[config.mk]
export PLATFORM = asap7
export DESIGN_NAME = mem_access_unit
export DESIGN_NICKNAME = d
export VERILOG_FILES = /design/src/rtl/mau_pkg.sv /design/src/rtl/mau_lane_align.sv /design/src/rtl/mem_access_unit.sv
export SDC_FILE = /design/constraint.sdc
export NUM_CORES = 1
export LEC_CHECK = 0
export BUFFER_PORTS_ARGS = -buffer_cell BUFx2_ASAP7_75t_R
export CAP_MARGIN = 20
export CORE_ASPECT_RATIO = 0.7
export CORE_MARGIN = 1.5
export CORE_UTILIZATION = 40
export CORNER = BC
export DETAILED_ROUTE_END_ITERATION = 10
export GPL_TIMING_DRIVEN = 1
export PLACE_DENSITY = 0.66
export RECOVER_POWER = 50
export SLEW_MARGIN = 25
export SYNTH_ARGS = -nofsm -noshare
export SYNTH_HDL_FRONTEND = slang
export SYNTH_SLANG_ARGS = --single-unit
export TNS_END_PERCENT = 10
[constraint.sdc]
# times in ps, capacitances in fF
create_clock -name clk -period 189 [get_ports clk]
set_input_delay 9.45 -clock clk [delete_from_list [all_inputs] [get_ports clk]]
set_output_delay 9.45 -clock clk [all_outputs]
set_load 2 [all_outputs]
[src/rtl/mau_pkg.sv]
// Shared types for the memory access unit: size encodings, FSM states,
// captured request record and the alignment check.
package mau_pkg;

    typedef enum logic [1:0] {
        SZ_BYTE = 2'b00,
        SZ_HALF = 2'b01,
        SZ_WORD = 2'b10,
        SZ_RSVD = 2'b11
    } size_e;

    typedef enum logic [2:0] {
        IDLE   = 3'd0,
        LOAD   = 3'd1,
        STORE  = 3'd2,
        RMW_RD = 3'd3,
        RMW_WR = 3'd4,
        RESP   = 3'd5
    } state_e;

    typedef struct packed {
        logic        write;
        size_e       size;
        logic        is_unsigned;
        logic [31:0] addr;
        logic [31:0] wdata;
    } req_t;

    // Reserved size is reported the same way as a misaligned access.
    function automatic logic is_bad_access(input size_e sz, input logic [1:0] lo);
        case (sz)
            SZ_BYTE: is_bad_access = 1'b0;
            SZ_HALF: is_bad_access = lo[0];
            SZ_WORD: is_bad_access = |lo;
            default: is_bad_access = 1'b1;
        endcase
    endfunction

endpackage

[src/rtl/mau_lane_align.sv]
// Little-endian lane merge for sub-word stores and lane extraction/extension for loads.
// Latency: combinational.
// Backpressure: none.
module mau_lane_align
    import mau_pkg::*;
(
    input  logic [31:0] mem_word,
    input  logic [31:0] store_data,
    input  size_e       size,
    input  logic [1:0]  lane,
    input  logic        is_unsigned,
    output logic [31:0] merged_word,
    output logic [31:0] load_data
);

    logic [31:0] byte_shift;
    logic [31:0] half_shift;

    assign byte_shift = mem_word >> {lane, 3'b000};
    assign half_shift = mem_word >> {lane[1], 4'b0000};

    always_comb begin
        merged_word = mem_word;
        case (size)
            SZ_BYTE: merged_word[{lane, 3'b000} +: 8]     = store_data[7:0];
            SZ_HALF: merged_word[{lane[1], 4'b0000} +: 16] = store_data[15:0];
            default: merged_word = store_data;
        endcase
    end

    always_comb begin
        load_data = mem_word;
        case (size)
            SZ_BYTE: load_data = is_unsigned ? {24'h0, byte_shift[7:0]}
                                             : {{24{byte_shift[7]}}, byte_shift[7:0]};
            SZ_HALF: load_data = is_unsigned ? {16'h0, half_shift[15:0]}
                                             : {{16{half_shift[15]}}, half_shift[15:0]};
            default: load_data = mem_word;
        endcase
    end

endmodule

[src/rtl/mem_access_unit.sv]
// Byte/halfword/word load-store unit over a word-wide synchronous-write memory.
// Latency: load/word store 2 cycles, sub-word store (read-modify-write) 3, error 1.
// Backpressure: req_ready only in IDLE; responses are single-cycle pulses with no stall.
module mem_access_unit
    import mau_pkg::*;
(
    input  logic        clk,
    input  logic        reset,
    input  logic        req_valid,
    output logic        req_ready,
    input  logic        req_write,
    input  logic [1:0]  req_size,
    input  logic        req_unsigned,
    input  logic [31:0] req_addr,
    input  logic [31:0] req_wdata,
    output logic        resp_valid,
    output logic [31:0] resp_rdata,
    output logic        resp_error,
    output logic [31:0] address,
    output logic [31:0] write_data,
    output logic        mem_read,
    output logic        mem_write,
    input  logic [31:0] read_data
);

    state_e      state;
    req_t        cap;
    logic        mem_read_q;
    logic        mem_write_q;
    logic [31:0] merged_word;
    logic [31:0] load_data;
    size_e       in_size;

    assign in_size   = size_e'(req_size);
    assign req_ready = (state == IDLE);
    assign address   = {cap.addr[31:2], 2'b00};
    // Gate strobes with reset so an access in flight never touches memory.
    assign mem_read  = mem_read_q  & ~reset;
    assign mem_write = mem_write_q & ~reset;

    mau_lane_align u_lane_align (
        .mem_word    (read_data),
        .store_data  (cap.wdata),
        .size        (cap.size),
        .lane        (cap.addr[1:0]),
        .is_unsigned (cap.is_unsigned),
        .merged_word (merged_word),
        .load_data   (load_data)
    );

    always_ff @(posedge clk) begin
        if (reset) begin
            state       <= IDLE;
            cap         <= '0;
            mem_read_q  <= 1'b0;
            mem_write_q <= 1'b0;
            write_data  <= '0;
            resp_valid  <= 1'b0;
            resp_rdata  <= '0;
            resp_error  <= 1'b0;
        end else begin
            case (state)
                IDLE: begin
                    resp_valid <= 1'b0;
                    if (req_valid) begin
                        cap <= '{write: req_write, size: in_size, is_unsigned: req_unsigned,
                                 addr: req_addr, wdata: req_wdata};
                        if (is_bad_access(in_size, req_addr[1:0])) begin
                            state      <= RESP;
                            resp_valid <= 1'b1;
                            resp_error <= 1'b1;
                            resp_rdata <= '0;
                        end else if (!req_write) begin
                            state      <= LOAD;
                            mem_read_q <= 1'b1;
                        end else if (in_size == SZ_WORD) begin
                            state       <= STORE;
                            mem_write_q <= 1'b1;
                            write_data  <= req_wdata;
                        end else begin
                            state      <= RMW_RD;
                            mem_read_q <= 1'b1;
                        end
                    end
                end
                LOAD: begin
                    mem_read_q <= 1'b0;
                    state      <= RESP;
                    resp_valid <= 1'b1;
                    resp_error <= 1'b0;
                    resp_rdata <= load_data;
                end
                STORE: begin
                    mem_write_q <= 1'b0;
                    state       <= RESP;
                    resp_valid  <= 1'b1;
                    resp_error  <= 1'b0;
                    resp_rdata  <= '0;
                end
                RMW_RD: begin
                    // The merged word is registered here; RMW_WR only drives it out.
                    mem_read_q  <= 1'b0;
                    mem_write_q <= 1'b1;
                    write_data  <= merged_word;
                    state       <= RMW_WR;
                end
                RMW_WR: begin
                    mem_write_q <= 1'b0;
                    state       <= RESP;
                    resp_valid  <= 1'b1;
                    resp_error  <= 1'b0;
                    resp_rdata  <= '0;
                end
                RESP: begin
                    resp_valid <= 1'b0;
                    state      <= IDLE;
                end
                default: begin
                    state       <= IDLE;
                    mem_read_q  <= 1'b0;
                    mem_write_q <= 1'b0;
                    resp_valid  <= 1'b0;
                end
            endcase
        end
    end

endmodule

==> impl_results.md, run 1 <==
* Global-route wire length before repair at 5150 um
* R2R Setup Slk at -16 ps
* Initial Util at 40.7%
* Switching pwr at 1.03 mW
* Crit path DAT at 253 ps
* Die Span Y at 16.7 um
* Final setup fails at 61
* Gr usage total at 10.8%
* Synth-to-Final Area Change at 41.7%
* Pre-Repair DR Iteration Count at 4
* Io pins at 204
* Routed wire length at 3580 um
* Part of the cycle the worst path needs at 109%
* Die area at 377 um^2
* Crit-path cells: BUFx6f > INVx4 > OR5x1 > OR4x2 > OA211x2 > AOI21x1
* CTS Buf Count at 17
* Failing checks: negative setup slack
* Critical Path RT at 237 ps
* Avg Cell Area, Syn at 0.122 um^2
* Sw Ratio at 27.7%
* Transition time of the tightest slew-check pin at 100 ps
* CP Max Fanout at 8
* Initial drt markers at 343
* Status: complete, but fails checks
* CTS Buffer Depth at 2
* Clk network pwr share at 37.1%
* Critical Path End Type: flip-flop
* Peak VDD IR at 0.00898 V
* # DRC at 0
* Via density at 7.38
* Htree depth at 4
* Cell variety after synth at 38
* Hold WS at 1.20 ps
* Vias in the first global route at 9313
* Clock latency on the worst-skew pair at 63 ps
* Hold endpoint: write_data[23]
* Fmax at 4.87 GHz
* I/O Buffers at 201
* Total power at 3.74 mW
* Clock-pin transition on the worst setup and hold timing paths at 12 ps
* Grt total ovfl at 0
* CP max stage delay at 44 ps
* Wire length on M3 at 1530 um
* WL M4 at 590 um
* Critical Path Start Type: flip-flop
* M2 WL at 1340 um
* Seq pwr share at 34.6%
* Reg-to-reg startpoint: state[1]
* CP max stage cell: OR5x1
* Place WS at -12.2 ps
* Capture point of the worst reg-to-reg path: resp_rdata[24]
* Routed Antenna Nets at 0
* Final worst slack at -16.4 ps
* GPL Wtd Cong at 0.600
* Core Footprint at 263 um^2
* Max-slew violations at 0
* Final Hold Viols at 0
* Mapped cell area at 107 um^2
* Max Cap Viol at 0
* Design area at 152 um^2
* Int Power at 2.71 mW
* Comb power frac at 28.3%
* HP Start: req_wdata[23]
* Power per standard cell area at 24600 nW/um^2
* Avg WL per Cell at 2.44 um
* Cells on worst reg2reg path at 6
* Post-DP HPWL at 2420 um
* Worst setup path class: flip-flop to flip-flop
* Rel. slew slack at 68.7%
* Clock Skew at 4.47 ps
* Register area share after synthesis at 37.6%
* Placed cell areas at 123 um^2
* Nets at 1461
* Rows at 50
* CTS tree: done
* Largest net degree at the start of global routing at 60
* Hold Crit Class: input port to flip-flop
* Antenna cells at 0
* Yosys warns at 1
* Die Wd at 22.6 um
* Fin crit period at 205 ps
* RSZ-0062 raised after global routing: true
* Vias at 10849
* Hold path cells at 5
* Register bit total from synthesis at 138
* Clk sink count at 138
* Sum Neg Setup Slack at -308 ps
* Mapped Cells at 879
* Layout cell share with drive strength beyond 1 at 58.1%
* Clk root buf: BUFx4
* Leak at 96.9 nW
-- kinds of logic after synthesis --
family                 count (synthesis)  share of synthesized area [%]
DFF                                  138                           37.6
AOI/OAI and AO/OA                    345                           36.5
and+or+nand+nor                      141                           11.9
other                                  1                         0.0408
buffers and inverters                254                           14.0
-- worst max-delay path: cells and delay by family, from the launching register on --
kind | cells | cell delay, ps
simple gates | 2 | 86
compound gates | 2 | 42
buf+inv | 2 | 20
flops | 1 | 39
-- cell usage after synthesis (all sizes together) --
master  count  area, um^2
BUF       108        8.50
OAI21      15        1.75
INV       146        6.49
AO221      30        4.37
AND4        5       0.525
OR4         5       0.525
OA21       24        2.45
OR2        18        1.60
AO22        8        1.05
AO21       97        8.50
AO211       2       0.467
AO222       8        1.40
OA22        9        1.31
DFFHQN    138        40.2
NAND2      25        2.25
AO32       40        4.67
AOI221      1       0.204
OR5         1       0.117
OA211      87        10.1
AND2       34        2.97
AOI21      24        2.80
AND5        1       0.117
TIELO       1      0.0437
AND3       20        1.75
OR3        15        1.33
NOR2       17        1.55
-- what timing repair did --
action / 4_1_cts / 5_1_grt
endpoints found under the setup margin: 81 / 115
setup buffers: 3 / 2
endpoints found under the hold margin: 136 / 59
pin swaps: 5 / 7
gates resized for setup: 10 / 7
hold buffers: 235 / 65
cloned: 2 / 0
-- worst max path at each step --
stage | cells past startpoint | slack (ps) | start | to
after floorplan | 7 | -4 | cap[66] | resp_rdata[21]
after global placement | 7 | -8 | state[0] | write_data[6]
after detailed placement | 7 | -12 | state[0] | write_data[16]
after CTS | 6 | -14 | state[1] | resp_rdata[19]
after global routing | 6 | -21 | state[1] | resp_rdata[24]
final | 6 | -16 | state[1] | resp_rdata[24]
-- per-layer routing --
| layer | up-vias | global-route usage [%] | part of all wire (%) |
|---|---|---|---|
| M1 | 4032 | - | - |
| M2 | 5681 | 27.2 | 37 |
| M3 | 997 | 18.6 | 43 |
| M4 | 139 | 4.81 | 16 |
| M5 | 0 | 2.48 | 3.5 |
| M6 | 0 | 0 | 0 |
| M7 | - | 0 | 0 |
-- sequential cells by signal, summed over array words and instances (netlist names), 3 cells and up --
name and cells:
address 30, resp_rdata 32, write_data 32, state 3
cap 37
-- area by class of cell --
| type | count | area, um^2 |
|---|---|---|
| fill | 1334 | 111 |
| multi-input combinational | 488 | 52.2 |
| timing repair buffer | 565 | 43.5 |
| sequential | 138 | 40.3 |
| inverter | 146 | 6.52 |
| clock buffer | 28 | 5.99 |
| tap | 100 | 2.92 |
| clock inverter | 4 | 0.365 |
| tie | 2 | 0.0875 |
-- metrics by stage --
step                      cells  util (%)
after floorplan             880         -
after global placement     1132      46.6
after detailed placement   1132      46.6
after CTS                  1404      55.8
after global routing       1471      57.7
final                      1471      57.7
-- layout by cell type, fill, tap and decap left out, types with 24 or more instances in the layout --
cell	instances
OA211x2	87
BUFx2	503
INVx1	141
AOI21x1	24
OA21x2	24
BUFx3	40
AO21x1	95
AO221x1	30
DFFHQNx1	137
AO32x1	40
AND2x2	34
-- power groups by stage --
stage               clock network (mW)  logic (mW)  registers (mW)
CTS                               1.38        1.01            1.29
floorplan                            0       0.685            1.32
global route                      1.42        1.10            1.30
detailed placement                   0       0.876            1.33
finish                            1.39        1.06            1.29
global placement                     0       0.873            1.33
(Power assumes the default switching activity.)
==> run 2: changes to the inputs <==
SYNTH_HIERARCHICAL = 1   (was unset)
SYNTH_MINIMUM_KEEP_SIZE = 0   (was unset)
==> impl_results.md, run 2 <==
* Status: complete, but fails checks (unchanged)
* Failing checks: negative setup slack (unchanged)
* Rows at 51 (was 50)
* Synth Flop Type: DFFHQNx1 (unchanged)
* Avg Cell Area, Syn at 0.124 um^2 (was 0.122 um^2)
* CTS Buffer Depth at 2 (unchanged)
* Critical Path RT at 245 ps (was 237 ps)
* CTS Buf Count at 17 (unchanged)
* Antenna cells at 0 (unchanged)
* Critical Path Start Type: flip-flop (unchanged)
* List of most frequent post-synthesis cells: INVx1, DFFHQNx1, BUFx2 (was INVx1, DFFHQNx1, AO21x1)
* Count leader, synth: INVx1 (unchanged)
* Synth top area cells: DFFHQNx1, OA211x2, BUFx2, AO222x2, INVx1 (was DFFHQNx1, OA211x2, AO21x1, BUFx2, INVx1)
* Post-DP HPWL at 2460 um (was 2420 um)
* Transition time of the tightest slew-check pin at 130 ps (was 100 ps)
* Pre-Repair DR Iteration Count at 4 (unchanged)
* Routed Antenna Nets at 0 (unchanged)
* Die Span Y at 17.0 um (was 16.7 um)
* Clock Skew at 3.16 ps (was 4.47 ps)
* I/O Buffers at 201 (unchanged)
* Final setup fails at 48 (was 61)
* CP max stage cell: DFFHQNx1 (was OR5x1)
* Clk root buf: BUFx4 (unchanged)
* Routed wire length at 3640 um (was 3580 um)
* Register bit total from synthesis at 138 (unchanged)
* Die area at 389 um^2 (was 377 um^2)
* Mapped cell area at 111 um^2 (was 107 um^2)
* Via density at 7.26 (was 7.38)
* Initial drt markers at 279 (was 343)
* Yosys top cell area share at 36.1% (was 37.6%)
* Layout cell share with drive strength beyond 1 at 60.9% (was 58.1%)
* Htree depth at 4 (unchanged)
* Commonest non-fill, non-tap cell in the layout: BUFx2 (unchanged)
* Cell variety after synth at 37 (was 38)
* # DRC at 0 (unchanged)
* Die Wd at 22.9 um (was 22.6 um)
* Fmax at 5.16 GHz (was 4.87 GHz)
* Hold endpoint: address[31] (was write_data[23])
* Gr usage total at 10.7% (was 10.8%)
* CP Max Fanout at 9 (was 8)
* Multi-input gate area at 56.5 um^2 (was 52.2 um^2)
* WL M4 at 505 um (was 590 um)
* Worst setup path class: flip-flop to flip-flop (unchanged)
* Wire length on M3 at 1560 um (was 1530 um)
* Crit-path cells: INVx2 > BUFx6f > AND2x2 > AO21x1 > AO222x2 > OR4x1 > OAI21x1 > AOI211x1 (was BUFx6f > INVx4 > OR5x1 > OR4x2 > OA211x2 > AOI21x1)
* Fin crit period at 194 ps (was 205 ps)
* GPL Wtd Cong at 0.601 (was 0.600)
* Avg WL per Cell at 2.45 um (was 2.44 um)
* Layout Cells excl Fill at 1490 (was 1471)
* Core Footprint at 274 um^2 (was 263 um^2)
* Most flops, register: cap (unchanged)
* Global-route wire length before repair at 5300 um (was 5150 um)
* Crit path DAT at 250 ps (was 253 ps)
* Max Cap Viol at 0 (unchanged)
* M2 WL at 1410 um (was 1340 um)
* Power per standard cell area at 38000 nW/um^2 (was 24600 nW/um^2)
* Total power at 5.98 mW (was 3.74 mW)
* Largest regs: cap: 37 flops, resp_rdata: 32 flops, write_data: 32 flops (unchanged)
* Synth-to-Final Area Change at 41.2% (was 41.7%)
* Hold Crit Class: input port to flip-flop (unchanged)
* R2R Setup Slk at -5 ps (was -16 ps)
* Dpl cells at 1151 (was 1132)
* Register Area at 40.3 um^2 (about the same)
* Max-slew violations at 0 (unchanged)
* Nets at 1478 (was 1461)
* Io pins at 204 (unchanged)
* Capture point of the worst reg-to-reg path: write_data[30] (was resp_rdata[24])
* Peak VDD IR at 0.0124 V (was 0.00898 V)
* Clock latency on the worst-skew pair at 63 ps (about the same)
* Place WS at -13.5 ps (was -12.2 ps)
* RSZ-0062 raised after global routing: true (unchanged)
* Clk sink count at 138 (unchanged)
* Max reg flops at 37 (unchanged)
* Final Hold Viols at 0 (unchanged)
* Initial Util at 40.6% (was 40.7%)
* Leak at 101 nW (was 96.9 nW)
* Hold path cells at 5 (unchanged)
* Yosys warns at 33 (was 1)
* Mapped Cells at 897 (was 879)
* Most frequent cells in the layout: BUFx2, INVx1, DFFHQNx1 (unchanged)
* Final worst slack at -4.89 ps (was -16.4 ps)
* Hold WS at 2.91 ps (was 1.20 ps)
* Register area share after synthesis at 36.1% (was 37.6%)
* Vias in the first global route at 9568 (was 9313)
* Part of the cycle the worst path needs at 103% (was 109%)
* Asr flop ratio synth at 0% (unchanged)
* Reg-to-reg startpoint: cap[33] (was state[1])
* Critical Path End Type: flip-flop (unchanged)
* Rel. slew slack at 59.4% (was 68.7%)
* CTS tree: done (unchanged)
* Grt total ovfl at 0 (unchanged)
* HP Start: req_addr[31] (was req_wdata[23])
* Leading area contributor after synthesis: DFFHQNx1 (unchanged)
* Cells on worst reg2reg path at 8 (was 6)
* CP max stage delay at 39 ps (was 44 ps)
* Clock-pin transition on the worst setup and hold timing paths at 12 ps (about the same)
* Vias at 10821 (was 10849)
* Fillers at 1387 (was 1334)
* Largest net degree at the start of global routing at 56 (was 60)
run 2: kinds of logic (layout without fill, tap and decap cells):
| group | Yosys count | after routing | share of synthesized area (%) |
|---|---|---|---|
| compound gates | 294 | 295 | 33.0 |
| xor+xnor | 2 | 2 | 0.288 |
| buf+inv | 259 | 748 | 13.7 |
| flops | 138 | 138 | 36.1 |
| other cells | 1 | 2 | 0.0393 |
| simple gates | 203 | 203 | 16.8 |
run 2: stage by stage:
step	util (%)	area, um^2	TNS, ps
final	57.3	157	-128
after global routing	57.3	157	-352
after CTS	55.5	152	-30.8
after detailed placement	46.3	127	-540
after global placement	46.3	127	-511
after floorplan	-	112	-423
run 2: worst max-delay path by stage:
| stage | start | to | slack [ps] | cells past startpoint |
|---|---|---|---|---|
| after floorplan | cap[33] | write_data[22] | -20 | 10 |
| after global placement | cap[33] | resp_rdata[23] | -12 | 8 |
| after detailed placement | cap[65] | write_data[14] | -13 | 7 |
| after CTS | cap[33] | write_data[18] | -2 | 8 |
| after global routing | cap[33] | write_data[23] | -10 | 8 |
| final | cap[33] | write_data[30] | -5 | 8 |
run 2: worst max-delay path: cells and delay by family (launching register included):
kind,cells,cell delay [ps]
simple gates,2,46
flops,1,39
buf+inv,2,32
compound gates,4,69
run 2: power breakdown:
part           leakage, nW  switching (mW)  internal [mW]
sequential            22.6          0.0832           1.56
combinational         72.1            1.37           1.57
clock                 6.13           0.502          0.891
total                  101            1.96           4.02
run 2: what timing repair did:
item	4_1_cts	5_1_grt
resized for setup	20	14
setup buffers	5	3
setup endpoints to repair	63	60
pin swaps	23	16
hold buffers	240	54
gates cloned	3	2
hold endpoints to repair	137	31
run 2: layout make-up:
class	instances	area share, %
clock inverters	7	0.445
inverters	146	4.14
clock buffers	25	3.64
multi-input cells	500	35.9
flip-flops and latches	138	25.6
tie cells	2	0.0556
well taps	102	1.89
repair buffers	570	28.3
run 2: layer usage:
layer | track usage [%] | part of all wire [%] | vias up
M2 | 26.0 | 39 | 5673
M7 | 0 | 0 | -
M4 | 4.61 | 14 | 159
M5 | 3.08 | 4.6 | 0
M1 | - | - | 4085
M6 | 0 | 0 | 0
M3 | 19.0 | 43 | 904
